`src/rtl/sump_host_link_pkg.sv`:
```
// Shared definitions for the SUMP host link: opcodes, long-command flag and FSM encodings.
package sump_host_link_pkg;

   localparam logic [7:0] OP_RESET       = 8'h00;
   localparam logic [7:0] OP_RUN         = 8'h01;
   localparam logic [7:0] OP_QUERY_ID    = 8'h02;
   localparam logic [7:0] OP_QUERY_META  = 8'h04;
   localparam logic [7:0] OP_QUERY_INPUT = 8'h06;

   // Opcodes with this bit set carry four data bytes after the opcode.
   localparam int LONG_CMD_BIT = 7;

   typedef enum logic [2:0] {
      S_IDLE,
      S_TX_START,
      S_TX_DATA,
      S_TX_STOP,
      S_RX_WAIT,
      S_DONE
   } host_state_e;

   typedef enum logic [1:0] {
      RX_IDLE,
      RX_START,
      RX_DATA,
      RX_STOP
   } rx_state_e;

   function automatic logic [2:0] clamp_len(input logic [2:0] len);
      return (len > 3'd4) ? 3'd4 : len;
   endfunction

endpackage

```
`src/rtl/sump_uart_rx_byte.sv`:
```
// UART byte receiver: validates the start bit at mid-bit, samples 8 data bits LSB first,
// checks the stop bit. Held idle (and blind to rx edges) while en_i is low.
module sump_uart_rx_byte
   import sump_host_link_pkg::*;
#(
   parameter int BITLENGTH = 10
) (
   input  logic       clock,
   input  logic       extReset,
   input  logic       en_i,
   input  logic       rx_i,
   output logic       active_o,
   output logic       byte_vld_o,
   output logic [7:0] byte_o,
   output logic       stop_err_o
);

   localparam int CW   = $clog2(BITLENGTH + 1);
   localparam int HALF = (BITLENGTH / 2 > 0) ? BITLENGTH / 2 : 1;

   logic [1:0]    sync_q;
   logic          prev_q;
   logic          rx_s;
   rx_state_e     state_q, state_d;
   logic [CW-1:0] cnt_q, cnt_d;
   logic [2:0]    bit_q, bit_d;
   logic [7:0]    sh_q, sh_d;

   assign rx_s = sync_q[1];

   always_ff @(posedge clock or negedge extReset) begin
      if (!extReset) begin
         sync_q  <= 2'b11;
         prev_q  <= 1'b1;
         state_q <= RX_IDLE;
         cnt_q   <= '0;
         bit_q   <= '0;
         sh_q    <= '0;
      end else begin
         sync_q  <= {sync_q[0], rx_i};
         prev_q  <= rx_s;
         state_q <= state_d;
         cnt_q   <= cnt_d;
         bit_q   <= bit_d;
         sh_q    <= sh_d;
      end
   end

   always_comb begin
      state_d    = state_q;
      cnt_d      = cnt_q;
      bit_d      = bit_q;
      sh_d       = sh_q;
      byte_vld_o = 1'b0;
      stop_err_o = 1'b0;
      if (!en_i) begin
         state_d = RX_IDLE;
      end else begin
         case (state_q)
            RX_IDLE: begin
               if (prev_q && !rx_s) begin
                  state_d = RX_START;
                  cnt_d   = CW'(HALF - 1);
               end
            end
            RX_START: begin
               // A start bit that is high again at mid-bit was only a glitch.
               if (cnt_q == '0) begin
                  if (!rx_s) begin
                     state_d = RX_DATA;
                     cnt_d   = CW'(BITLENGTH - 1);
                     bit_d   = '0;
                  end else begin
                     state_d = RX_IDLE;
                  end
               end else begin
                  cnt_d = cnt_q - 1'b1;
               end
            end
            RX_DATA: begin
               if (cnt_q == '0) begin
                  sh_d  = {rx_s, sh_q[7:1]};
                  cnt_d = CW'(BITLENGTH - 1);
                  if (bit_q == 3'd7) state_d = RX_STOP;
                  else               bit_d   = bit_q + 3'd1;
               end else begin
                  cnt_d = cnt_q - 1'b1;
               end
            end
            RX_STOP: begin
               if (cnt_q == '0) begin
                  byte_vld_o = 1'b1;
                  stop_err_o = !rx_s;
                  state_d    = RX_IDLE;
               end else begin
                  cnt_d = cnt_q - 1'b1;
               end
            end
            default: state_d = RX_IDLE;
         endcase
      end
   end

   assign active_o = (state_q != RX_IDLE);
   assign byte_o   = sh_q;

endmodule

```
`src/rtl/sump_host_link.sv`:
```
// SUMP host link: sends a 1- or 5-byte command as back-to-back UART frames on tx,
// then gathers up to four little-endian response bytes from rx with an idle timeout.
module sump_host_link
   import sump_host_link_pkg::*;
#(
   parameter int FREQ         = 100000000,
   parameter int RATE         = 115200,
   parameter int TIMEOUT_BITS = 40
) (
   input  logic        clock,
   input  logic        extReset,
   input  logic [39:0] cmd,
   input  logic        cmd_valid,
   input  logic [2:0]  resp_len,
   output logic        cmd_ready,
   output logic        busy,
   output logic        tx,
   input  logic        rx,
   output logic [31:0] resp_data,
   output logic [2:0]  resp_count,
   output logic        resp_valid,
   output logic        timeout,
   output logic        frame_err
);

   localparam int BITLENGTH = FREQ / RATE;
   localparam int TO_CYC    = TIMEOUT_BITS * BITLENGTH;
   localparam int CW        = $clog2(BITLENGTH + 1);
   localparam int TW        = $clog2(TO_CYC + 1);

   host_state_e   state_q, state_d;
   logic [39:0]   cmd_q, cmd_d;
   logic [2:0]    len_q, len_d, idx_q, idx_d, bit_q, bit_d, count_q, count_d;
   logic [CW-1:0] cnt_q, cnt_d;
   logic [TW-1:0] to_q, to_d;
   logic [31:0]   data_q, data_d;
   logic          ferr_q, ferr_d, tout_q, tout_d;
   logic          rx_en, rx_active, rx_vld, rx_err;
   logic [7:0]    rx_byte, tx_byte;
   logic          cnt_zero, last_byte;

   assign cnt_zero  = (cnt_q == '0);
   assign last_byte = cmd_q[LONG_CMD_BIT] ? (idx_q == 3'd4) : 1'b1;
   assign rx_en     = (state_q == S_RX_WAIT);

   always_comb begin
      case (idx_q)
         3'd1:    tx_byte = cmd_q[15:8];
         3'd2:    tx_byte = cmd_q[23:16];
         3'd3:    tx_byte = cmd_q[31:24];
         3'd4:    tx_byte = cmd_q[39:32];
         default: tx_byte = cmd_q[7:0];
      endcase
   end

   sump_uart_rx_byte #(.BITLENGTH(BITLENGTH)) u_rx (
      .clock      (clock),
      .extReset   (extReset),
      .en_i       (rx_en),
      .rx_i       (rx),
      .active_o   (rx_active),
      .byte_vld_o (rx_vld),
      .byte_o     (rx_byte),
      .stop_err_o (rx_err)
   );

   always_ff @(posedge clock or negedge extReset) begin
      if (!extReset) begin
         state_q <= S_IDLE;
         cmd_q   <= '0;
         len_q   <= '0;
         idx_q   <= '0;
         bit_q   <= '0;
         count_q <= '0;
         cnt_q   <= '0;
         to_q    <= '0;
         data_q  <= '0;
         ferr_q  <= 1'b0;
         tout_q  <= 1'b0;
      end else begin
         state_q <= state_d;
         cmd_q   <= cmd_d;
         len_q   <= len_d;
         idx_q   <= idx_d;
         bit_q   <= bit_d;
         count_q <= count_d;
         cnt_q   <= cnt_d;
         to_q    <= to_d;
         data_q  <= data_d;
         ferr_q  <= ferr_d;
         tout_q  <= tout_d;
      end
   end

   always_comb begin
      state_d = state_q;
      cmd_d   = cmd_q;
      len_d   = len_q;
      idx_d   = idx_q;
      bit_d   = bit_q;
      count_d = count_q;
      cnt_d   = cnt_q;
      to_d    = to_q;
      data_d  = data_q;
      ferr_d  = ferr_q;
      tout_d  = tout_q;
      case (state_q)
         S_IDLE: begin
            if (cmd_valid) begin
               state_d = S_TX_START;
               cmd_d   = cmd;
               len_d   = clamp_len(resp_len);
               idx_d   = '0;
               cnt_d   = CW'(BITLENGTH - 1);
               data_d  = '0;
               count_d = '0;
               ferr_d  = 1'b0;
               tout_d  = 1'b0;
            end
         end
         S_TX_START: begin
            if (cnt_zero) begin
               state_d = S_TX_DATA;
               cnt_d   = CW'(BITLENGTH - 1);
               bit_d   = '0;
            end else begin
               cnt_d = cnt_q - 1'b1;
            end
         end
         S_TX_DATA: begin
            if (cnt_zero) begin
               cnt_d = CW'(BITLENGTH - 1);
               if (bit_q == 3'd7) state_d = S_TX_STOP;
               else               bit_d   = bit_q + 3'd1;
            end else begin
               cnt_d = cnt_q - 1'b1;
            end
         end
         S_TX_STOP: begin
            if (cnt_zero) begin
               if (!last_byte) begin
                  state_d = S_TX_START;
                  idx_d   = idx_q + 3'd1;
                  cnt_d   = CW'(BITLENGTH - 1);
               end else if (len_q == '0) begin
                  state_d = S_DONE;
               end else begin
                  state_d = S_RX_WAIT;
                  to_d    = TW'(TO_CYC);
               end
            end else begin
               cnt_d = cnt_q - 1'b1;
            end
         end
         S_RX_WAIT: begin
            // The timeout only runs while no byte is in flight; a rejected glitch resumes it unreloaded.
            if (rx_vld) begin
               data_d[{count_q[1:0], 3'b000} +: 8] = rx_byte;
               count_d = count_q + 3'd1;
               if (rx_err) ferr_d = 1'b1;
               if (count_q + 3'd1 == len_q) state_d = S_DONE;
               else                         to_d    = TW'(TO_CYC);
            end else if (!rx_active) begin
               if (to_q == '0) begin
                  state_d = S_DONE;
                  tout_d  = 1'b1;
               end else begin
                  to_d = to_q - 1'b1;
               end
            end
         end
         S_DONE:  state_d = S_IDLE;
         default: state_d = S_IDLE;
      endcase
   end

   always_comb begin
      case (state_q)
         S_TX_START: tx = 1'b0;
         S_TX_DATA:  tx = tx_byte[bit_q];
         default:    tx = 1'b1;
      endcase
   end

   assign cmd_ready  = (state_q == S_IDLE);
   assign busy       = !cmd_ready;
   assign resp_valid = (state_q == S_DONE);
   assign timeout    = resp_valid & tout_q;
   assign resp_data  = data_q;
   assign resp_count = count_q;
   assign frame_err  = ferr_q;

endmodule
```
`config.mk`:
```
export PLATFORM = ihp-sg13g2
export DESIGN_NAME = sump_host_link
export DESIGN_NICKNAME = d
export VERILOG_FILES = /design/src/rtl/sump_host_link_pkg.sv /design/src/rtl/sump_uart_rx_byte.sv /design/src/rtl/sump_host_link.sv
export SDC_FILE = /design/constraint.sdc
export NUM_CORES = 1
export LEC_CHECK = 0
export BUFFER_PORTS_ARGS = -buffer_cell sg13g2_buf_2
export CAP_MARGIN = 10
export CELL_PAD_IN_SITES_DETAIL_PLACEMENT = 0
export CELL_PAD_IN_SITES_GLOBAL_PLACEMENT = 1
export CORE_UTILIZATION = 35
export CTS_CLUSTER_SIZE = 6
export DETAILED_ROUTE_END_ITERATION = 7
export PLACE_DENSITY_LB_ADDON = 0.3
export SKIP_CTS_REPAIR_TIMING = 1
export SYNTH_ARGS = -nofsm -noshare
export SYNTH_HDL_FRONTEND = slang
export SYNTH_SLANG_ARGS = --single-unit
```
`constraint.sdc`:
```
create_clock -name clock -period 1.55 [get_ports clock]
set_input_delay 0.31 -clock clock [delete_from_list [all_inputs] [get_ports clock]]
set_output_delay 0.31 -clock clock [all_outputs]
set_load 0.05 [all_outputs]
```
* Word-level counts from Yosys, hierarchy flattened
Index checks and enable logic that the tools add are counted.
W data, S select, Z words.
** Operators by class
- $add $sub $neg :: 8
- Order comparisons :: 2
- Equal/unequal tests :: 47
- Shift operators :: 2
- Multiplexer cells :: 78
- Bitwise logic cells :: 1
- Reductions and logical operators :: 30
** Operators with widths (count)
- $mux W16 :: 7
- $mux W10 :: 9
- $mux W3 :: 22
- $mux W32 :: 2
- $pmux W32 S2 :: 1
- $pmux W10 S4 :: 1
- $ne A3 B3 Y1 const B :: 12
- $ne A2 B2 Y1 const B :: 17
- $bwmux W32 :: 1
- $pmux W16 S2 :: 1
- $pmux W8 S4 :: 1
- $shift A8 B7 Y32 const A :: 1
- $shiftx A8 B7 Y32 :: 1
- $pmux W10 S3 :: 1
- $pmux W3 S2 :: 4
- $logic_not A10 Y1 :: 2
- $sub A10 B1 Y10 const B :: 2
- $logic_not A16 Y1 :: 1
- $reduce_and A4 Y1 :: 4
- $sub A16 B1 Y16 const B :: 1
- $eq A3 B3 Y1 const B :: 5
- $mux W1 :: 15
- $pmux W3 S5 :: 1
- $mux W2 :: 7
- 27 further kinds :: 49
** Word-level totals
- Flip-flop bits (word level) :: 141
- Input port bits :: 47
- Output and inout bits :: 41
- Word-level logic and storage cells :: 185

* Logic depth before layout (Yosys ltp)
Gate-level depths: netlist of the first run.
- Depth in word-level cells :: 7
- Gate-level depth with buffers :: 11
- Gate-level depth less buffers :: 6

* Cells and area by module
A second synthesis of the first run with hierarchy kept.
** Unflattened totals
- Cell total of the unflattened synthesis :: 767
- Area, all modules :: 13189.9 um^2
** Modules (own cells, without submodules)
- sump_host_link :: instances 1, cells an instance 624, area an instance 10778.6 um^2, sequential area each 5633.7 um^2
- sump_uart_rx_byte :: instances 1, cells an instance 143, area an instance 2411.3 um^2, sequential area each 1273.7 um^2

* Worst setup path before layout of the first run
OpenSTA, ideal clock, no wires.
- Kind :: register to output
- From :: reg idx_q[1]
- To :: out tx
- Data arrival time :: 1.348 ns
- Data required time :: 1.240 ns
- Slack :: -0.108 ns
- Stages on the path, launching flop included :: 7
- Buffers on the path :: 2
- Path through :: dfrbpq_1 -> buf_1 -> buf_1 -> a21o_1 -> nand4_1 -> nand4_1 -> nand4_1
** Between the ends
- Longest elaborated chain between the ends :: 5
- Elaborated cells on any way between the ends :: 8
- Classes of those cells :: 4 x eq/ne; 4 x mux
** RTL lines
- start: declaration :: line sump_host_link.sv:33 : logic [2:0] len_q, len_d, idx_q, idx_d, bit_q, bit_d, count_q, count_d;
- start signal: assignment :: line sump_host_link.sv:84 : idx_q <= idx_d;
- $eq A3 B3 Y1, or another cell as far along :: line sump_host_link.sv:47 : case (idx_q)
- $pmux W8 S4 * :: line sump_host_link.sv:47
- $bmux W1 S3 * :: line sump_host_link.sv:180 : S_TX_DATA: tx = tx_byte[bit_q];
- $mux W1 (implied by the code) * :: line sump_host_link.sv:180
- $pmux W1 S2 * :: line sump_host_link.sv:178 : case (state_q)
- end: declaration :: line sump_host_link.sv:17 : output logic tx,
Mark *: on every way between the ends. The rest lies on a longest branch, timed or not. The select of a mux whose other input is x is not followed.

* Worst setup path in the final report of the first run
- From :: reg idx_q[2]
- To :: out tx
Same word-level chain as after synthesis.

==> impl_metrics.csv, run 1 <==
group,metric,value,unit
run_status,status,"complete, but fails checks",
run_status,violations,"fanout limit, setup timing",
placed_design,port_buffers,87,
worst_setup_path,path_cells,"buf_8 > buf_2 > mux2_1 > nand2_1 > nand4_1 > nand4_1 > nand4_1 > buf_4",
worst_setup_path,worstPathRequired,1.24,ns
clocking,clock-root-buffer,"buf_8",
drt,drc,0,
worst_setup_path,critical-path-top-cell-by-count,"nand4_1",
min_path,hold_depth,2,
power,leakagePower,1358,nW
worst_setup_path,cp_max_fo,8,
min_path,min_path_type,"in -> reg",
yosys,ys_seq_area_share,53.72,%
yosys,syn_area_per_cell,17.50,µm²
yosys,synth_nets,782,
drt,avgRoutedWirePerCell,27.23,µm
sta,relSlewSlack,88.22,%
clocking,clk_latency,0.38,ns
yosys,synth-xor-area-share,0.3386,%
worst_setup_path,crit_path_top_delay_cell,"dfrbpq_2",
worst_setup_path,cpLargestDelayFamily,"simple AND/OR/NAND/NOR gates",
clocking,cts.clk_slew.worst_paths,0.03,ns
yosys,synth_mux_area_share,8.494,%
drt,first_pass_iters,4,
drt,drt_iter0_drc,307,
placed_design,gp_congestion,0.5187,
floorplan,n_tap_cell,0,
yosys,synth_area,12860,µm²
worst_setup_path,r2r_slack,0.08,ns
worst_setup_path,path_buf_inv,3,
yosys,synth_top_area_share,53.72,%
layout,synthToLayoutAreaGrowth,24.13,%
sta,drv_fanout,1,
worst_setup_path,r2r-end,"resp_data[6]",
clocking,cts_buffers,49,
worst_setup_path,reg2reg_depth,8,
placed_design,dp_hpwl,19.82,mm
yosys,synth-compound-area-share,14.04,%
clocking,cts_tree,"done",
power,power.total,12.10,mW
drt,ant_nets,0,
worst_setup_path,worstPathArrival,1.50,ns
sta,post-route-period-util,117.1,%
sta,setup_viol,1,
worst_setup_path,slowest_delay,0.24,ns
layout,diodes,0,
sta,period_needed,1.814,ns
yosys,synthTopCellsByArea,"dfrbpq_1, mux2_1, o21ai_1, nand2_1, a22oi_1",
global_routing,grt_pass1_vias,6250,
min_path,min-delay-start,"rx",
floorplan,die_w,226.7,µm
min_path,hold_end,"u_rx.sync_q[0]",
sta,slew_violations,0,
worst_setup_path,startpoint,"idx_q[2]",
layout,final_core_util,44.21,%
yosys,netlist_instances,735,
sta,fmax,551.2,MHz
floorplan,die_h,226.7,µm
worst_setup_path,timing.setup.critical_path_class,"reg -> out",
floorplan,design.die.area,51390,µm²
clocking,cts.path.max_buffers,3,
yosys,synth_comb_area_leader,"simple AND/OR/NAND/NOR gates",
worst_setup_path,r2r_start,"u_rx.cnt_q[7]",
yosys,ys_types,36,
global_routing,grt_pass1_wl,41.22,mm
layout,drive_above_1_share,20.54,%
global_routing,grt_usage,6.845,%
worst_setup_path,setup.worst_path.end_class,"primary output",
floorplan,rows,50,
clocking,cts.htree.levels,5,
drt,num_vias,5899,
sta,worst_slew_pin_slew,0.2955,ns
clocking,cts_sinks,141,
sta,hold_violations,0,
global_routing,antenna_found_initial,0,
flow_run,drv_cap,0,
yosys,synth_simple_gate_area_share,17.43,%
drt,wirelength,26.25,mm
global_routing,grt_max_degree,17,
yosys,yosysTopAreaCell,"dfrbpq_1",
layout,fill_cells,2185,
power,ir_drop,10200,µV
sta,finClkSkew,0.01459,ns
sta,setup_slack,-0.2643,ns
yosys,yosys_warnings,1,
floorplan,start_util,35.62,%
worst_setup_path,start_kind,"register",
drt,via_per_inst,6.119,
layout,fin_nets,999,
global_routing,overflow,0,
power,power_density,758.0,nW/µm²
sta,rsz0062_at_grt,"yes",
floorplan,io_pins,88,
yosys,synth-seq-cells,141,
floorplan,core,36110,µm²
==> kinds of logic after synthesis <==
| logic type | count (synthesis) |
|---|---|
| buf+inv | 107 |
| simple gates | 251 |
| flops | 141 |
| compound gates | 175 |
| xor+xnor | 3 |
| mux | 58 |
==> worst reg2reg max path, stage delays in order, from the launching register on <==
cell      delay, ns
dfrbpq_2       0.19
or4_1          0.24
or4_1          0.26
o21ai_1        0.23
buf_1          0.13
nand3_1        0.07
buf_2          0.14
nand2_1        0.07
o21ai_1        0.04
==> stage by stage <==
stage / setup TNS (ns) / setup WS, ns / cell area, µm² / std cells / hold WS, ns
6_report: -0.2643 / -0.2643 / 15960 / 964 / 0.04986
2_1_floorplan: -0.01575 / -0.01575 / 12910 / 735 / 0.1836
4_1_cts: -0.8262 / -0.3962 / 15750 / 954 / 0.02248
3_5_place_dp: 0 / 0.03949 / 14170 / 891 / 0.1863
3_3_place_gp: 0 / 0.05599 / 14170 / 891 / 0.1849
5_1_grt: -0.8735 / -0.3967 / 15960 / 964 / 0.02537
==> synth_stat cells, drive strengths merged <==
cell / instances
a21o: 23
a21oi: 29
a221oi: 10
a22oi: 42
and2: 11
and3: 3
and4: 1
buf: 48
dfrbpq: 141
inv: 59
mux2: 56
mux4: 2
nand2: 68
nand2b: 15
nand3: 34
nand3b: 1
nand4: 15
nor2: 40
nor2b: 14
nor3: 20
nor4: 11
o21ai: 71
or2: 10
or3: 4
or4: 4
xnor2: 2
xor2: 1
==> registers in the layout, summed over array words and instances (netlist names), 2 cells and up <==
register / cells
u_rx.cnt_q: 10
u_rx.byte_o: 8
state_q: 3
cnt_q: 10
u_rx.sync_q: 2
bit_q: 3
resp_count: 3
idx_q: 3
cmd_q: 40
resp_data: 32
u_rx.state_q: 2
len_q: 3
to_q: 16
u_rx.bit_q: 3
==> cell type report <==
class	instances	area, µm²	share of cell area (%)
Clock buffer	50	1511	9.468
Clock inverter	13	70.76	0.4433
Inverter	59	323.0	2.023
Multi-Input combinational cell	487	5218	32.69
Sequential cell	141	6918	43.34
Timing Repair Buffer	214	1921	12.04
==> layout by cell type, fill, tap and decap left out, drive strengths merged, types with 4 or more instances in the layout <==
| cell | instances |
|---|---|
| nor4 | 11 |
| buf | 264 |
| o21ai | 71 |
| or2 | 10 |
| nor2b | 14 |
| a221oi | 10 |
| or4 | 4 |
| mux2 | 56 |
| nand3 | 34 |
| and2 | 11 |
| nand2 | 68 |
| nand4 | 15 |
| inv | 72 |
| dfrbpq | 141 |
| nor2 | 40 |
| or3 | 4 |
| a21oi | 29 |
| a22oi | 42 |
| nor3 | 20 |
| nand2b | 15 |
| a21o | 23 |
==> per-layer routing <==
metal   track usage, %  vias to the layer above  wire length, µm
Metal1               -                     3144                -
Metal3           11.22                       74            11870
Metal2           16.57                     2681            13880
Metal4          0.1277                        0              498
Metal5               0                        -                0
==> power breakdown <==
group          switching (mW)  total [mW]  internal (mW)
Combinational           0.751        1.60          0.849
Sequential              0.298        6.08           5.78
Clock                    1.33        4.42           3.09
Total                    2.38        12.1           9.72
==> how the worst max path moves through the flow <==
stage | to | slack, ns | depth (start not counted)
global route | tx | -0.40 | 7
finish | tx | -0.26 | 8
floorplan | tx | -0.02 | 7
CTS | tx | -0.40 | 8
detailed placement | tx | 0.04 | 8
global placement | cmd_q[12] | 0.06 | 6
Power figures use the tool's default switching activity.
==> run 2, diff against run 1 <==
--- a/config.mk
+++ b/config.mk
@@ -7,8 +7,6 @@
 export LEC_CHECK = 0
 export BUFFER_PORTS_ARGS = -buffer_cell sg13g2_buf_2
 export CAP_MARGIN = 10
-export CELL_PAD_IN_SITES_DETAIL_PLACEMENT = 0
-export CELL_PAD_IN_SITES_GLOBAL_PLACEMENT = 1
 export CORE_UTILIZATION = 35
 export CTS_CLUSTER_SIZE = 6
 export DETAILED_ROUTE_END_ITERATION = 7
==> impl_metrics.csv, run 2 (synthesis gave the netlist of run 1 again) <==
group,metric,value,unit
placed_design,dp_hpwl,19.93,mm
worst_setup_path,cp_max_fo,7,
power,leakagePower,1367,nW
worst_setup_path,worstPathArrival,1.55,ns
drt,num_vias,5961,
global_routing,grt_pass1_wl,41.23,mm
worst_setup_path,path_cells,"buf_2 > buf_1 > mux2_1 > nand2_1 > nand4_1 > nand4_1 > nand4_1 > buf_4",
layout,mostFrequentLayoutCell,"dfrbpq_1",
power,ir_drop,12520,µV
clocking,cts_tree,"done",
layout,drive_above_1_share,18.95,%
power,share_comb_of_total_power,13.0,%
sta,whs,0.04810,ns
clocking,cts_buffers,49,
global_routing,grt_usage,6.870,%
run_status,violations,"fanout limit, setup timing",
power,power_density,755.6,nW/µm²
placed_design,port_buffers,87,
drt,wirelength,26.41,mm
drt,wl_metal4,498,µm
worst_setup_path,r2r_slack,0.12,ns
clocking,cts.path.max_buffers,3,
worst_setup_path,worstPathRequired,1.24,ns
floorplan,core,36110,µm²
global_routing,grt_max_degree,17,
worst_setup_path,timing.setup.critical_path_class,"reg -> out",
min_path,min_path_type,"in -> reg",
power,cell_internal_pwr,9.685,mW
drt,via_per_inst,6.139,
run_status,status,"complete, but fails checks",
sta,post-route-period-util,120.1,%
power,pwr-share-clk,36.4,%
layout,fin_nets,1007,
layout,final_cell_mix,"dfrbpq_1, buf_1, buf_2",
sta,finClkSkew,0.006682,ns
worst_setup_path,crit_path_top_delay_cell,"dfrbpq_2",
sta,period_needed,1.862,ns
placed_design,dpl-instance-area,14170,µm²
flow_run,drv_cap,0,
floorplan,n_tap_cell,0,
drt,avgRoutedWirePerCell,27.20,µm
global_routing,antenna_found_initial,0,
sta,drv_fanout,1,
drt,ant_nets,0,
drt,drt_iter0_drc,306,
sta,slew_violations,0,
power,seqPwrFrac,50.6,%
layout,fin_area,15960,µm²
placed_design,gp_congestion,0.5070,
worst_setup_path,start_kind,"register",
sta,worst_slew_pin_slew,0.3249,ns
drt,drc,0,
floorplan,design.die.area,51390,µm²
power,switching_power,2.373,mW
power,swShare,19.67,%
clocking,clk_latency,0.37,ns
global_routing,overflow,0,
worst_setup_path,slowest_delay,0.22,ns
sta,relSlewSlack,87.04,%
layout,synthToLayoutAreaGrowth,24.10,%
sta,fmax,537.2,MHz
sta,setup_viol,1,
worst_setup_path,critical-path-top-cell-by-count,"nand4_1",
drt,wl_metal3,11.59,mm
clocking,cts.htree.levels,5,
floorplan,rows,50,
clocking,clock-root-buffer,"buf_8",
floorplan,io_pins,88,
layout,largest_register_ff_count,40,
clocking,cts.clk_slew.worst_paths,0.02,ns
floorplan,start_util,35.62,%
sta,hold_violations,0,
floorplan,die_h,226.7,µm
sta,rsz0062_at_grt,"yes",
sta,setup_slack,-0.3116,ns
layout,diodes,0,
global_routing,grt_pass1_vias,6146,
drt,wl_metal2,14.32,mm
worst_setup_path,setup.worst_path.end_class,"primary output",
worst_setup_path,cpLargestDelayFamily,"buffers and inverters",
layout,regMostFlops,"cmd_q",
floorplan,die_w,226.7,µm
worst_setup_path,path_buf_inv,3,
placed_design,post-place-ws,0.02452,ns
clocking,cts_sinks,141,
drt,first_pass_iters,4,
[run 2: changes by cell type in the layout (fill, tap and decap cells not counted), sizes merged]
cell and change:
buf +7
[run 2: final cells by class]
cell class,instances,area (µm²)
multi-input combinational,487,5209
timing repair buffer,222,1938
fill,2142,20150
inverter,59,321.1
sequential,141,6916
clock inverter,13,70.76
clock buffer,49,1504
[run 2: worst reg2reg max path, stage by stage (launching register included)]
cell,delay [ns]
dfrbpq_1,0.18
or3_2,0.21
nor4_2,0.19
a21oi_2,0.10
a221oi_1,0.15
buf_4,0.16
buf_1,0.08
nand4_1,0.14
a21oi_1,0.10
[run 2: final timing paths]
check / from / endpoint / cells past startpoint
worst max-delay path: idx_q[2] / tx / 8
worst min-delay path: rx / u_rx.sync_q[0] / 2
worst max register to register: u_rx.cnt_q[1] / to_q[4] / 8
worst min register to register: u_rx.sync_q[0] / u_rx.sync_q[1] / 0
max in group asynchronous: extReset / cmd_q[5] / 3
min in group asynchronous: extReset / cnt_q[7] / 1
[run 2: per-stage QoR]
step                total power, mW  setup TNS, ns  util [%]  instances
floorplan                     7.095       -0.01575         -        735
global placement              7.646              0     39.25        892
detailed placement            7.639              0     39.25        892
CTS                           12.06        -0.7021     43.61        954
global route                  12.51        -0.4499     44.20        971
finish                        12.06        -0.3116     44.20        971
[run 2: power groups by stage]
stage | combinational [mW] | sequential (mW) | clock [mW]
global placement | 1.50 | 6.15 | 0
floorplan | 1.09 | 6.01 | 0
detailed placement | 1.50 | 6.14 | 0
finish | 1.57 | 6.10 | 4.39
global route | 1.72 | 6.16 | 4.63
CTS | 1.52 | 6.11 | 4.44
[run 2: layer usage]
| metal | part of all wire, % | global-route usage [%] |
|---|---|---|
| Metal3 | 44 | 11.05 |
| Metal4 | 1.9 | 0 |
| Metal2 | 54 | 17.02 |
| Metal5 | 0 | 0 |
==> run 3, diff against run 2 <==
==> constraint.sdc (replaced) <==
create_clock -name clock -period 1.9 [get_ports clock]
set_input_delay 0.38 -clock clock [delete_from_list [all_inputs] [get_ports clock]]
set_output_delay 0.38 -clock clock [all_outputs]
set_load 0.05 [all_outputs]
==> impl_metrics.csv, run 3 (synthesis gave the netlist of run 1 again) <==
group,metric,value,unit
floorplan,io_pins,88,
drt,wirelength,25.85,mm
run_status,violations,"fanout limit, setup timing",
drt,num_vias,5890,
sta,hold_violations,0,
drt,first_pass_iters,4,
layout,largest_register_ff_count,40,
sta,fmax,523.3,MHz
sta,slew_violations,0,
power,power_density,631.3,nW/µm²
global_routing,grt_max_degree,17,
min_path,min-delay-start,"rx",
drt,ant_nets,0,
worst_setup_path,timing.setup.critical_path_class,"reg -> out",
placed_design,gp_congestion,0.5043,
sta,setup_viol,1,
floorplan,core,36110,µm²
floorplan,die_h,226.7,µm
global_routing,grt_pass1_wl,40.23,mm
layout,final_core_util,42.78,%
layout,mostFrequentLayoutCell,"dfrbpq_1",
layout,final_cell_mix,"dfrbpq_1, buf_2, buf_1",
clocking,clk_latency,0.38,ns
min_path,hold_end,"u_rx.sync_q[0]",
layout,diodes,0,
layout,drive_above_1_share,17.85,%
clocking,cts.htree.levels,5,
sta,relSlewSlack,85.61,%
placed_design,port_buffers,87,
placed_design,post-place-ws,0.2052,ns
clocking,clock-root-buffer,"buf_8",
floorplan,n_tap_cell,0,
run_status,status,"complete, but fails checks",
clocking,cts_tree,"done",
clocking,cts_sinks,141,
worst_setup_path,reg2reg_depth,6,
drt,via_per_inst,6.409,
worst_setup_path,start_kind,"register",
worst_setup_path,cp_max_fo,7,
worst_setup_path,r2r_slack,0.23,ns
drt,avgRoutedWirePerCell,28.13,µm
clocking,cts.clk_slew.worst_paths,0.03,ns
sta,worst_slew_pin_slew,0.3609,ns
layout,fill_cells,2182,
global_routing,antenna_found_initial,0,
worst_setup_path,path_cells,"buf_2 > or2_1 > mux2_1 > nor4_1 > nor4_1 > nand3_1 > nand4_1 > buf_4",
worst_setup_path,crit_path_top_delay_cell,"dfrbpq_2",
worst_setup_path,r2r_start,"u_rx.cnt_q[5]",
worst_setup_path,critical-path-top-cell-by-count,"nor4_1",
sta,rsz0062_at_grt,"yes",
layout,synthToLayoutAreaGrowth,20.12,%
power,ir_drop,8949,µV
flow_run,drv_cap,0,
worst_setup_path,worstPathRequired,1.52,ns
global_routing,overflow,0,
global_routing,grt_usage,6.689,%
power,leakagePower,1390,nW
floorplan,start_util,35.62,%
min_path,min_path_type,"in -> reg",
drt,drt_iter0_drc,292,
floorplan,design.die.area,51390,µm²
sta,whs,0.1202,ns
global_routing,grt_pass1_vias,6038,
drt,drc,0,
sta,period_needed,1.911,ns
worst_setup_path,worstPathArrival,1.53,ns
sta,post-route-period-util,100.6,%
sta,setup_slack,-0.01111,ns
worst_setup_path,slowest_delay,0.23,ns
worst_setup_path,setup.worst_path.end_class,"primary output",
layout,regMostFlops,"cmd_q",
sta,drv_fanout,1,
sta,finClkSkew,0.01609,ns
floorplan,rows,50,
worst_setup_path,r2r-end,"u_rx.byte_o[4]",
floorplan,die_w,226.7,µm
clocking,cts_buffers,49,
layout,fin_nets,955,
placed_design,dp_hpwl,19.50,mm
min_path,hold_depth,2,
clocking,cts.path.max_buffers,3,
run 3: cell types whose count changed in the layout (fill, tap and decap cells not counted), moves of 2 or more:
cell / before / now
buf_4: 6 / 3
buf_2: 102 / 94
dfrbpq_1: 136 / 138
buf_8: 39 / 34
dfrbpq_2: 5 / 3
buf_1: 108 / 72
run 3: worst max path at each step:
stage | startpoint | end | cells past startpoint
after floorplan | idx_q[1] | tx | 6
after global placement | idx_q[0] | tx | 7
after detailed placement | idx_q[2] | tx | 8
after CTS | idx_q[2] | tx | 8
after global routing | idx_q[2] | tx | 7
final | idx_q[0] | tx | 8
run 3: final cells by class:
cell class	instances	area, µm²	share of cell area (%)
sequential	141	6913	44.75
clock buffer	49	1504	9.737
clock inverter	13	70.76	0.4581
timing repair buffer	170	1442	9.338
multi-input combinational	487	5195	33.63
inverter	59	323.0	2.091
run 3: metal layers:
layer	wire length, µm	GRT usage, %
Metal2	13610	16.46
Metal3	11530	10.85
Metal4	706	0.008515
Metal5	0	0
run 3: worst max-delay path, delay by kind of cell, from the launching register on:
kind | cells | cell delay, ns
and+or+nand+nor | 5 | 0.50
muxes | 1 | 0.17
buffers and inverters | 2 | 0.27
DFF | 1 | 0.23
run 3: report_power, final:
| group | internal, mW | total, mW | switching [mW] |
|---|---|---|---|
| logic | 0.607 | 1.19 | 0.582 |
| clock network | 2.51 | 3.58 | 1.07 |
| registers | 4.71 | 4.98 | 0.269 |
| total | 7.83 | 9.75 | 1.92 |
run 3: metrics by stage:
step                      instances  cell area (µm²)  setup TNS, ns  total power, mW
final                           919            15450       -0.01111            9.753
after global placement          852            13790              0            6.184
after floorplan                 735            12860              0            5.787
after detailed placement        852            13790              0            6.177
after CTS                       914            15360        -0.2226            9.785
after global routing            919            15450        -0.1813            10.11
